==> config.mk <==
export PLATFORM = asap7
export DESIGN_NAME = grs_rounder
export DESIGN_NICKNAME = d
export VERILOG_FILES = /design/src/rtl/pof_round_pkg.sv /design/src/rtl/grs_round_decide.sv /design/src/rtl/grs_rounder.sv
export SDC_FILE = /design/constraint.sdc
export NUM_CORES = 1
export LEC_CHECK = 0
export ABC_CLOCK_PERIOD_IN_PS = 220
export CORE_AREA = 1.2 1.2 10.9 11.1
export CORNER = BC
export CTS_CLUSTER_DIAMETER = 20
export CTS_CLUSTER_SIZE = 16
export DETAILED_ROUTE_END_ITERATION = 16
export DIE_AREA = 0 0 12.1 12.3
export DONT_BUFFER_PORTS = 1
export GPL_ROUTABILITY_DRIVEN = 1
export PLACE_DENSITY = 0.64
export SYNTH_ARGS = -nofsm -noshare
export SYNTH_HDL_FRONTEND = slang
export SYNTH_SLANG_ARGS = --single-unit
==> constraint.sdc <==
# times in ps, capacitances in fF
create_clock -name clk -period 220 [get_ports clk]
set_input_delay 11 -clock clk [delete_from_list [all_inputs] [get_ports clk]]
set_output_delay 11 -clock clk [all_outputs]
set_load 10 [all_outputs]
==> src/rtl/pof_round_pkg.sv <==
// rtl/pof_round_pkg.sv - shared rounding types and constants
package pof_round_pkg;

    typedef enum logic [1:0] {
        RNE = 2'd0,
        RTZ = 2'd1,
        RUP = 2'd2,
        RDN = 2'd3
    } rnd_mode_t;

    localparam int GRS_W = 3;

endpackage

==> src/rtl/grs_round_decide.sv <==
// rtl/grs_round_decide.sv - combinational round-increment decision from LSB/G/R/S
module grs_round_decide
    import pof_round_pkg::*;
(
    input  logic      i_lsb,
    input  logic      i_g,
    input  logic      i_r,
    input  logic      i_s,
    input  logic      i_sign,
    input  rnd_mode_t i_mode,
    output logic      o_inc,
    output logic      o_inexact
);

    logic w_any;

    assign w_any     = i_g | i_r | i_s;
    assign o_inexact = w_any;

    always_comb begin
        o_inc = 1'b0;
        case (i_mode)
            RNE: o_inc = i_g & (i_r | i_s | i_lsb);
            RTZ: o_inc = 1'b0;
            RUP: o_inc = ~i_sign & w_any;
            RDN: o_inc = i_sign & w_any;
            default: o_inc = 1'b0;
        endcase
    end

endmodule

==> src/rtl/grs_rounder.sv <==
// rtl/grs_rounder.sv - two-stage GRS rounding pipeline with carry renormalise and exponent saturation
module grs_rounder
    import pof_round_pkg::*;
#(
    parameter int DATA_WIDTH = 16,
    parameter int EXP_WIDTH  = 8
) (
    input  logic                        clk,
    input  logic                        rst_n,
    input  logic                        s_valid,
    output logic                        s_ready,
    input  logic [DATA_WIDTH+GRS_W-1:0] s_mant,
    input  logic [EXP_WIDTH-1:0]        s_exp,
    input  logic                        s_sign,
    input  logic [1:0]                  s_mode,
    output logic                        m_valid,
    input  logic                        m_ready,
    output logic [DATA_WIDTH-1:0]       m_mant,
    output logic [EXP_WIDTH-1:0]        m_exp,
    output logic                        m_sign,
    output logic                        m_inexact,
    output logic                        m_overflow
);

    logic                  w_adv1;
    logic                  w_adv2;
    logic                  w_inc;
    logic                  w_inexact;
    logic [DATA_WIDTH-1:0] w_mant;
    logic [DATA_WIDTH:0]   w_sum;

    logic                  r_v1;
    logic [DATA_WIDTH:0]   r_sum;
    logic [EXP_WIDTH-1:0]  r_exp;
    logic                  r_sign;
    logic                  r_inexact;

    logic [DATA_WIDTH-1:0] w_mant2;
    logic [EXP_WIDTH-1:0]  w_exp2;
    logic                  w_ovf2;

    // Ready ripples back from the sink so a full pipe still moves every cycle.
    assign w_adv2  = ~m_valid | m_ready;
    assign w_adv1  = ~r_v1 | w_adv2;
    assign s_ready = w_adv1;

    assign w_mant = s_mant[DATA_WIDTH+GRS_W-1:GRS_W];
    assign w_sum  = {1'b0, w_mant} + {{DATA_WIDTH{1'b0}}, w_inc};

    grs_round_decide u_decide (
        .i_lsb     (s_mant[3]),
        .i_g       (s_mant[2]),
        .i_r       (s_mant[1]),
        .i_s       (s_mant[0]),
        .i_sign    (s_sign),
        .i_mode    (rnd_mode_t'(s_mode)),
        .o_inc     (w_inc),
        .o_inexact (w_inexact)
    );

    always_ff @(posedge clk or negedge rst_n) begin
        if (!rst_n) begin
            r_v1      <= 1'b0;
            r_sum     <= '0;
            r_exp     <= '0;
            r_sign    <= 1'b0;
            r_inexact <= 1'b0;
        end else if (w_adv1) begin
            r_v1      <= s_valid;
            r_sum     <= w_sum;
            r_exp     <= s_exp;
            r_sign    <= s_sign;
            r_inexact <= w_inexact;
        end
    end

    // Carry-out means the mantissa rolled over to 1.000...; shift and bump or saturate.
    always_comb begin
        w_mant2 = r_sum[DATA_WIDTH-1:0];
        w_exp2  = r_exp;
        w_ovf2  = 1'b0;
        if (r_sum[DATA_WIDTH]) begin
            if (&r_exp) begin
                w_mant2 = '1;
                w_exp2  = '1;
                w_ovf2  = 1'b1;
            end else begin
                w_mant2 = r_sum[DATA_WIDTH:1];
                w_exp2  = r_exp + {{(EXP_WIDTH-1){1'b0}}, 1'b1};
            end
        end
    end

    always_ff @(posedge clk or negedge rst_n) begin
        if (!rst_n) begin
            m_valid    <= 1'b0;
            m_mant     <= '0;
            m_exp      <= '0;
            m_sign     <= 1'b0;
            m_inexact  <= 1'b0;
            m_overflow <= 1'b0;
        end else if (w_adv2) begin
            m_valid    <= r_v1;
            m_mant     <= w_mant2;
            m_exp      <= w_exp2;
            m_sign     <= r_sign;
            m_inexact  <= r_inexact;
            m_overflow <= w_ovf2;
        end
    end

endmodule

Word level (Yosys, flattened, before mapping)
Index checks and enable logic that the tools add are counted.
{ "op_classes": {"add_sub_neg": 2, "n_eq_ne": 3, "n_mux": 7, "bitwise": 12, "reduce_logical": 2} }
{ "op_table": {"columns": ["op", "count"], "rows": [
  ["adder 16 x 1 -> 17 bit", 1],
  ["two-way mux 16 bit", 1],
  ["two-way mux 8 bit", 2],
  ["two-way mux 15 bit", 1],
  ["adder 8 x 1 -> 8 bit (second input constant)", 1],
  ["AND reduction 8 bit", 1],
  ["OR 1 bit", 6],
  ["== test 2 bit (second input constant)", 2],
  ["one-hot mux 1 bit (4 select lines)", 1],
  ["AND 1 bit", 3],
  ["inverter 1 bit", 3],
  ["== test 2 x 1 -> 1 bit (second input constant)", 1],
  ["zero test 2 bit", 1],
  ["two-way mux 1 bit", 2]
]} }
{ "totals": {"reg_bits": 56, "in_bits": 34, "out_inout_bits": 29, "wordCells": 37} }

Depth between registers and ports, before layout
Gate-level depths: netlist of the first run.
{ "logic_depth": {"depth_word": 5, "mapped_depth": 6, "depth_no_buf": 5} }

By module
A second synthesis of the first run with hierarchy kept.
{ "hier_totals": {"hier_cells": 292, "hier_area_um2": 44.177} }
{ "modules_own_cells": {"columns": ["module", "n_inst", "cells_per_inst", "area_per_inst_um2", "seq_area_each_um2"], "rows": [
  ["grs_rounder", 1, 287, 43.419, 21.228],
  ["grs_round_decide", 1, 5, 0.758, 0.000]
]} }

Least setup slack after synthesis of the first run
Ideal clock, no wire load.
{ "synth_path": {"path_type": "flip-flop to flip-flop", "start": "reg r_exp[2]", "end": "reg m_mant[10]", "arrival_ps": 164.0, "required_time_ps": 204.5, "setup_slack_ps": 40.5, "stages_incl_launch_ff": 6, "synth_period_minus_slack_ps": 179.5, "path_cell_list": "DFFASRHQNx1 > OR4x1 > OR3x2 > AND2x4 > BUFx6f > AOI22x1"} }
{ "synth_between": {"elab_chain_len": 3} }
{ "synth_rtl": {"columns": ["element", "line_no", "text"], "rows": [
  ["start, declared", "grs_rounder.sv:34", "logic [EXP_WIDTH-1:0] r_exp;"],
  ["start signal, assigned", "grs_rounder.sv:71", "r_exp <= s_exp;"],
  ["AND reduction 8 bit", "grs_rounder.sv:83", "if (&r_exp) begin"],
  ["two-way mux 15 bit", "grs_rounder.sv:83", null],
  ["two-way mux 16 bit", "grs_rounder.sv:82", "if (r_sum[DATA_WIDTH]) begin"],
  ["end signal, assigned", "grs_rounder.sv:104", "m_mant <= w_mant2;"],
  ["end, declared", "grs_rounder.sv:18", "output logic [DATA_WIDTH-1:0] m_mant,"]
]} }
Every way passes these cells.
A chain may end at the register's enable or synchronous reset.

Worst setup path after layout of the first run
{ "layout_path": {"start": "reg m_valid", "end": "out s_ready"} }
{ "layout_between": {"elab_chain_len": 3} }
{ "layout_rtl": {"columns": ["element", "line_no", "text"], "rows": [
  ["start, declared", "grs_rounder.sv:16", "output logic m_valid,"],
  ["start signal, assigned", "grs_rounder.sv:103", "m_valid <= r_v1;"],
  ["inverter 1 bit", "grs_rounder.sv:43", "assign w_adv2 = ~m_valid | m_ready;"],
  ["OR 1 bit", "grs_rounder.sv:43", null],
  ["OR 1 bit", "grs_rounder.sv:44", "assign w_adv1 = ~r_v1 | w_adv2;"],
  ["end, declared", "grs_rounder.sv:11", "output logic s_ready,"]
]} }
Every way passes these cells.

==> results of run 1 <==
[power by group through the flow]
| stage | Combinational [mW] | Sequential, mW | Clock, mW |
|---|---|---|---|
| 2_1_floorplan | 0.268 | 0.424 | 0 |
| 3_3_place_gp | 0.278 | 0.429 | 0 |
| 3_5_place_dp | 0.280 | 0.429 | 0 |
| 4_1_cts | 0.333 | 0.420 | 0.194 |
| 5_1_grt | 0.350 | 0.424 | 0.205 |
| 6_report | 0.335 | 0.420 | 0.191 |
[routing by layer]
layer | vias up | global-route usage, %
M1 | 1254 | -
M2 | 1678 | 16.4
M3 | 147 | 13.4
M4 | 29 | 2.15
M5 | 0 | 2.30
M6 | 0 | 0
M7 | - | 0
[cells in the mapped netlist, drive strengths merged, types with 3 or more instances]
master | number | area (µm²)
NOR2 | 30 | 2.68
OR3 | 11 | 0.991
XNOR2 | 3 | 0.496
OA21 | 5 | 0.510
NAND2 | 4 | 0.350
AND3 | 9 | 0.802
OAI21 | 4 | 0.467
INV | 36 | 1.59
DFFASRHQN | 56 | 21.2
AO21 | 41 | 3.73
XOR2 | 13 | 2.20
AOI22 | 16 | 2.33
AOI21 | 4 | 0.467
AND2 | 20 | 1.87
OR2 | 6 | 0.525
OA211 | 15 | 1.75
AND4 | 8 | 0.816
BUF | 15 | 1.33
[tightest hold or removal path: cells and delay by family]
kind | cells | cell delay [ps]
buf+inv | 2 | 30
simple gates | 2 | 23
[cell families after synthesis]
kind of cell | share of synthesized area, %
AND/OR/NAND/NOR | 19.2
AO/OA/AOI/OAI | 21.5
flip-flops | 46.8
buffers and inverters | 6.43
XOR/XNOR | 5.95
other | 0.0965
[cell type report]
| cell class | count | area (µm²) | share of cell area (%) |
|---|---|---|---|
| flip-flops and latches | 56 | 21.2 | 37.3 |
| multi-input cells | 196 | 21.2 | 37.1 |
| repair buffers | 101 | 7.64 | 13.4 |
| tie cells | 56 | 2.45 | 4.30 |
| well taps | 72 | 2.10 | 3.69 |
| inverters | 36 | 1.63 | 2.87 |
| clock buffers | 6 | 0.598 | 1.05 |
| clock inverters | 2 | 0.160 | 0.282 |
[through the flow]
step,cell area (µm²),hold WS (ps)
after global placement,49.3,-4.81
after CTS,56.5,0.0458
after global routing,57.0,0.148
final,57.0,2.81
after floorplan,47.7,-5.90
after detailed placement,49.3,-4.63
[sequential cells by signal, indices dropped and copies added (netlist names)]
signal      count
r_sum          17
m_mant         16
m_exp           8
r_exp           8
m_inexact       1
m_overflow      1
m_sign          1
m_valid         1
r_inexact       1
r_sign          1
r_v1            1
[path summary, 6_finish.rpt]
| kind | endpoint | slack [ps] | depth (start not counted) |
|---|---|---|---|
| max reg2reg | m_mant[12]$_DFFE_PN0P_ | 29 | 4 |
| max | s_ready | 13 | 5 |
| max in group asynchronous | m_exp[3]$_DFFE_PN0P_ | 171 | 2 |
| min | m_valid$_DFFE_PN0P_ | 3 | 4 |
| min in group asynchronous | r_exp[7]$_DFFE_PN0P_ | 3 | 2 |
| min reg2reg | m_mant[10]$_DFFE_PN0P_ | 38 | 1 |
[timing repair]
item                                    in CTS  in global routing
endpoints found under the setup margin       1                  1
hold endpoints to repair                    91                  3
setup buffers                                1                  2
gates resized for setup                      1                  2
hold buffers                                87                  3
==> impl_metrics.yaml, run 1 <==
floorplan:
  initial_utilization_pct: 48.5
  boundaryPins: 63
  core_um2: 93.4
  fp.dieW_um: 12.1
  rows: 36
  die_h_um: 12.3
  die-area_um2: 149
power_and_ir_drop:
  ir_drop_v: 0.00461
  switchingPower_uw: 376
  switching_share_pct: 39.8
  pwr-share-comb_pct: 35.5
  leakage_nw: 27.8
  p_seq_share_pct: 44.4
  clkPwrFrac_pct: 20.2
  finalPower_uw: 946
  power.density_nw_per_um2: 16600
  intPower_uw: 570
drt:
  dr_wl_m4_um: 65
  drt_iter0_drc: 76
  wl_per_cell_um: 1.56
  routed.top_layer: "M5"
  wl_m2_um: 344
  ant_nets: 0
  routed_wl_um: 821
  drc_errors: 0
  drtPass1Iterations: 2
  routed-wl-m3_um: 374
  vias: 3108
  via_per_inst: 5.92
placed_design:
  gp_congestion: 0.516
  dpl_worst_slack_ps: 29.1
  dp_hpwl_um: 585
  port_buffers: 0
  placed_cells: 424
worst_setup_path:
  path_buf_inv: 3
  crit_path_end_kind: "output pin"
  startpoint_type: "flop"
  crit_slowest_cell: "DFFASRHQNx1"
  path_common_cell: "BUFx3"
  timing.rr.start: "r_exp[2]$_DFFE_PN0P_"
  arrival_ps: 196
  worst-path-max-fanout: 18
  worstPathCellList: "OR2x2 > NOR2x2 > INVx5 > BUFx3 > BUFx3"
  crit_required_ps: 209
  crit_type: "reg2out"
  worstSetupStartpoint: "m_valid$_DFFE_PN0P_"
  crit_family: "buffers and inverters"
  slowest_delay_ps: 48
yosys:
  synthesis.area_um2: 45.3
  yosys_warnings: 1
  synthArstFlopShare_pct: 100
  ys_seq_area_share_pct: 46.8
  avgSynthCellArea_um2: 0.149
  synth.distinct_cells: 36
  ys.flop_type: "DFFASRHQNx1"
  synth_seq_cells: 56
  netlist_instances: 304
layout:
  nFillCells: 527
  drive_above_1_share_pct: 39.3
  final_common_cell: "BUFx2"
  finalNonFillerCells: 525
  final_cell_mix: "BUFx2, DFFASRHQNx1, TIEHIx1"
  final_core_util_pct: 61.0
  antenna_cells: 0
  num-nets-final: 486
  area_growth_pct: 25.6
global_routing:
  grt_overflow: 0
  grt_pass1_wl_um: 1400
  grt.total_usage_pct: 6.97
  first_global_vias: 3042
  grt_max_degree: 57
clocking:
  cts_tree: "built"
  cts_buffers: 5
  clk_pin_slew_ps: 39
  clockRootBuffer: "BUFx2"
  clock_latency_ps: 45
  cts_max_level: 2
  cts_buffer_depth: 2
  cts.sinks: 56
sta:
  grt_setup_unrepaired: "no"
  skew_ps: 6.07
  period_needed_ps: 207
  finalHoldViolCount: 0
  tightest_slew_ps: 183
  fmax_mhz: 4820
  setup_violations: 0
  period_share_pct: 94.3
  setup_ws_ps: 12.5
  max_slew_margin_pct: 42.7
  fin_tns_setup_ps: 0
  maxSlewViolCount: 0
worst_hold_path:
  hold_path_class: "in2reg"
  min_from: "m_ready"
flow_run:
  cap_violations: 0
run_status:
  status: "finished, final reports clean"
(Power assumes the default switching activity.)
==> run 2, diff against run 1 <==
Settings changed: CORE_AREA 1.2 1.2 10.9 11.1 to 1.2 1.2 11.7 11.9, DIE_AREA 0 0 12.1 12.3 to 0 0 12.9 13.1, PLACE_DENSITY 0.64 to 0.56.
==> run 2 against run 1 <==
Clock power is 2% higher. Combinational power hardly changed. Fmax decreased by 0.57%. Critical path depth down 1. Sequential share of layout area up 0.057 points. Critical endpoint unchanged. Sequential power hardly changed. Sequential cell count is the same. Largest power group unchanged. Total power increased by 0.28%. Hold slack lost 6.5 ps. The run now ends with negative hold slack unresolved. Worst setup slack worse by 1.2 ps. Largest cell class unchanged. Register-to-register slack got worse by 3 ps. Clock skew decreased by 0.99 ps.
==> impl_metrics.yaml, run 2 (synthesis results as in run 1) <==
worst_setup_path:
  crit_type: "reg2out"
  crit_family: "flip-flops"
  worstSetupEndpoint: "s_ready"
  crit_slowest_cell: "DFFASRHQNx1"
  ff2ff_path_depth: 7
  cp.depth: 4
  r2r-end: "r_sum[7]$_DFFE_PN0P_"
  worstSetupStartpoint: "m_valid$_DFFE_PN0P_"
  path_buf_inv: 2
  slowest_delay_ps: 53
  worst-path-max-fanout: 21
  ff2ff_setup_slack_ps: 26
  crit_required_ps: 209
  startpoint_type: "flop"
  crit_path_end_kind: "output pin"
  timing.rr.start: "m_valid$_DFFE_PN0P_"
  arrival_ps: 198
  worstPathCellList: "OR2x2 > NOR2x2 > INVx4 > BUFx3"
sta:
  fin_tns_setup_ps: 0
  tightest_slew_ps: 190
  finalHoldViolCount: 18
  grt_setup_unrepaired: "no"
  fmax_mhz: 4790
  setup_violations: 0
  hold_slack_ps: -3.70
  maxSlewViolCount: 0
  period_share_pct: 94.8
  max_slew_margin_pct: 40.7
  skew_ps: 5.08
  period_needed_ps: 209
drt:
  drc_errors: 0
  wl_per_cell_um: 1.62
  drt_iter0_drc: 52
  via_per_inst: 5.96
  routed_wl_um: 855
  drtPass1Iterations: 3
  ant_nets: 0
  vias: 3149
layout:
  nFillCells: 615
  final_common_cell: "BUFx2"
  finalNonFillerCells: 528
  final_core_util_pct: 51.8
  area_growth_pct: 25.4
  final_cell_mix: "BUFx2, DFFASRHQNx1, TIEHIx1"
  antenna_cells: 0
  drive_above_1_share_pct: 38.9
  largest_register: "r_sum"
  num-nets-final: 483
  largest_register_ffs: 17
  reg_top3: "r_sum x17, m_mant x16"
run_status:
  violations: "negative hold slack"
  status: "finished with violations"
floorplan:
  rows: 39
  initial_utilization_pct: 41.3
  boundaryPins: 63
  core_um2: 110
  die-area_um2: 169
  fp.dieW_um: 12.9
  die_h_um: 13.1
power_and_ir_drop:
  power.density_nw_per_um2: 16700
  leakage_nw: 27.6
  ir_drop_v: 0.00547
flow_run:
  cap_violations: 0
global_routing:
  grt_max_degree: 57
  grt_pass1_wl_um: 1420
  first_global_vias: 3050
  grt.total_usage_pct: 6.41
  grt_overflow: 0
clocking:
  clock_latency_ps: 45
  cts_buffers: 5
  clk_pin_slew_ps: 37
  cts.sinks: 56
  cts_max_level: 2
  cts_tree: "built"
  clockRootBuffer: "BUFx2"
  cts_buffer_depth: 2
placed_design:
  gp_congestion: 0.507
  dp_hpwl_um: 619
  port_buffers: 0
  placed_cells: 429
worst_hold_path:
  hold_path_class: "in2async"
-- run 2: cell types whose count changed in the layout (fill, tap and decap cells not counted), sizes merged --
cell | previous run | this run
INV | 38 | 37
BUF | 107 | 105
-- run 2: through the flow --
stage | power [mW] | worst slack (ps) | hold WS (ps) | cell area, µm²
detailed placement | 0.710 | 32.6 | -4.98 | 49.4
floorplan | 0.692 | 40.5 | -5.90 | 47.7
CTS | 0.955 | 7.40 | 1.22 | 56.9
global route | 0.982 | 1.91 | 1.16 | 56.9
finish | 0.949 | 11.3 | -3.70 | 56.9
global placement | 0.708 | 35.7 | -4.76 | 49.4
-- run 2: routing by layer --
metal | vias up | global-route usage [%] | wire, µm
M1 | 1247 | - | -
M2 | 1749 | 15.8 | 369
M3 | 119 | 12.0 | 387
M4 | 34 | 1.89 | 64
M5 | 0 | 1.93 | 35
M6 | 0 | 0 | 0
M7 | - | 0 | 0
-- run 2: power by group --
part / switching [mW] / internal, mW / leakage, nW
sequential: 0.0447 / 0.376 / 6.63
combinational: 0.210 / 0.123 / 20.4
clock: 0.120 / 0.0750 / 0.571
total: 0.374 / 0.574 / 27.6
-- run 2: layout make-up --
type	instances	area [µm²]	share of cell area (%)
multi-input combinational	196	21.2	37.2
sequential	56	21.2	37.3
clock buffer	7	0.714	1.26
inverter	36	1.62	2.85
clock inverter	1	0.0729	0.128
tie	56	2.45	4.31
tap	78	2.27	4.00
timing repair buffer	98	7.36	12.9
-- run 2: worst min path at each step --
stage                     depth (start not counted)  startpoint              endpoint
final                                             1       rst_n  r_exp[2]$_DFFE_PN0P_
after global routing                              4     m_ready   m_valid$_DFFE_PN0P_
after CTS                                         1       rst_n  r_exp[7]$_DFFE_PN0P_
after detailed placement                          0       rst_n  m_exp[5]$_DFFE_PN0P_
after global placement                            0       rst_n  m_exp[5]$_DFFE_PN0P_
after floorplan                                   0       rst_n  m_exp[0]$_DFFE_PN0P_
-- run 2: repair_timing --
item / in CTS / in global routing
hold endpoints to repair: 87 / 0
cloned: 0 / 0
hold buffers: 91 / 0
gates resized for setup: 1 / 1
pin swaps: 0 / 0
endpoints found under the setup margin: 1 / 1
setup buffers: 0 / 0
==> run 3, diff against run 2 <==
Settings changed: REMOVE_ABC_BUFFERS set to 1.
==> run 3 against run 2 <==
The flow now finishes without violations. Critical path depth unchanged. Count of clock-buffer cells in the layout unchanged. Clock skew up 0.47 ps. Sequential share of layout area about the same. Hold slack better by 4.1 ps. Register-to-register slack worse by 4 ps. Wire length up 1.8%. Fmax up 1.9%. Final cell count up 0.38%. Non-clock buffer count up 2. Critical path type unchanged.
==> impl_metrics.yaml, run 3 (synthesis results as in run 1) <==
run_status:
  status: "finished, final reports clean"
global_routing:
  grt_overflow: 0
  grt_pass1_wl_um: 1420
  grt_max_degree: 57
  grt.total_usage_pct: 6.42
  first_global_vias: 3049
sta:
  tightest_slew_ps: 175
  period_share_pct: 93.1
  grt_setup_unrepaired: "no"
  skew_ps: 5.55
  setup_ws_ps: 15.2
  max_slew_margin_pct: 45.2
  fin_tns_setup_ps: 0
  setup_violations: 0
  hold_slack_ps: 0.385
  finalHoldViolCount: 0
  maxSlewViolCount: 0
  fmax_mhz: 4880
  period_needed_ps: 205
power_and_ir_drop:
  ir_drop_v: 0.00503
  finalPower_uw: 936
  power.density_nw_per_um2: 16400
  leakage_nw: 27.6
clocking:
  clockRootBuffer: "BUFx2"
  cts_max_level: 2
  clk_pin_slew_ps: 36
  clock_latency_ps: 45
  cts.sinks: 56
  cts_tree: "built"
  cts_buffer_depth: 2
  cts_buffers: 5
drt:
  ant_nets: 0
  drt_iter0_drc: 57
  vias: 3210
  drtPass1Iterations: 2
  routed_wl_um: 870
  drc_errors: 0
  via_per_inst: 6.06
  wl_per_cell_um: 1.64
placed_design:
  gp_congestion: 0.558
  place_area_um2: 49.4
  port_buffers: 0
  dpl_worst_slack_ps: 32.0
  dp_hpwl_um: 607
  placed_cells: 429
floorplan:
  die_h_um: 13.1
  die-area_um2: 169
  rows: 39
  core_um2: 110
  fp.dieW_um: 12.9
  boundaryPins: 63
  initial_utilization_pct: 41.3
worst_setup_path:
  arrival_ps: 194
  worst-path-max-fanout: 20
  crit_path_end_kind: "output pin"
  crit_required_ps: 209
  startpoint_type: "flop"
  crit_type: "reg2out"
  ff2ff_setup_slack_ps: 22
layout:
  largest_register: "r_sum"
  final_cell_mix: "BUFx2, DFFASRHQNx1, TIEHIx1"
  drive_above_1_share_pct: 39.2
  final_core_util_pct: 51.9
  num-nets-final: 485
  fin_area_um2: 56.9
  reg_top3: "r_sum x17, m_mant x16"
  final_common_cell: "BUFx2"
  area_growth_pct: 25.6
  largest_register_ffs: 17
  antenna_cells: 0
  finalNonFillerCells: 530
flow_run:
  cap_violations: 0
worst_hold_path:
  hold_path_class: "in2async"
run 3: changes by cell type in the layout (fill, tap and decap cells not counted), sizes merged:
| cell | before | now |
|---|---|---|
| BUF | 105 | 107 |
run 3: final timing paths:
kind / start / end / cells after the start
worst max-delay path: m_valid$_DFFE_PN0P_ / s_ready / 4
worst min-delay path: rst_n / m_mant[2]$_DFFE_PN0P_ / 1
worst max register to register: m_valid$_DFFE_PN0P_ / r_sum[5]$_DFFE_PN0P_ / 7
worst min register to register: m_mant[1]$_DFFE_PN0P_ / m_mant[1]$_DFFE_PN0P_ / 1
max in group asynchronous: rst_n / m_mant[15]$_DFFE_PN0P_ / 1
min in group clk: s_mant[6] / r_sum[3]$_DFFE_PN0P_ / 4
run 3: layer usage:
metal	up-vias	share of wire (%)	track usage [%]	wire, µm
M1	1254	-	-	-
M2	1777	40	14.3	352
M3	144	47	12.7	409
M4	35	7.8	2.19	68
M5	0	4.6	2.32	40
M6	0	0	0	0
M7	-	0	0	0
run 3: worst max-delay path, stage by stage, from the launching register on:
cell	delay, ps
DFFASRHQNx1	53
OR2x2	24
NOR2x2	18
INVx4	21
BUFx3	28
run 3: final cells by class:
type / instances / area [µm²]
clock buffers: 7 / 0.612
clock inverters: 1 / 0.0875
fillers: 627 / 52.8
inverters: 36 / 1.62
multi-input cells: 196 / 21.2
flip-flops and latches: 56 / 21.2
well taps: 78 / 2.27
tie cells: 56 / 2.45
repair buffers: 100 / 7.51
run 3: where the power goes:
part | total, mW | internal (mW) | switching (mW)
sequential | 0.421 | 0.376 | 0.0453
clock | 0.182 | 0.0608 | 0.121
combinational | 0.333 | 0.124 | 0.209
total | 0.936 | 0.561 | 0.375
run 3: timing repair:
item                       in CTS  in global routing
hold endpoints to repair       94                  2
setup endpoints to repair       1                  1
gates resized for setup         1                  1
pin swaps                       0                  0
setup buffers                   0                  0
hold buffers                   91                  2
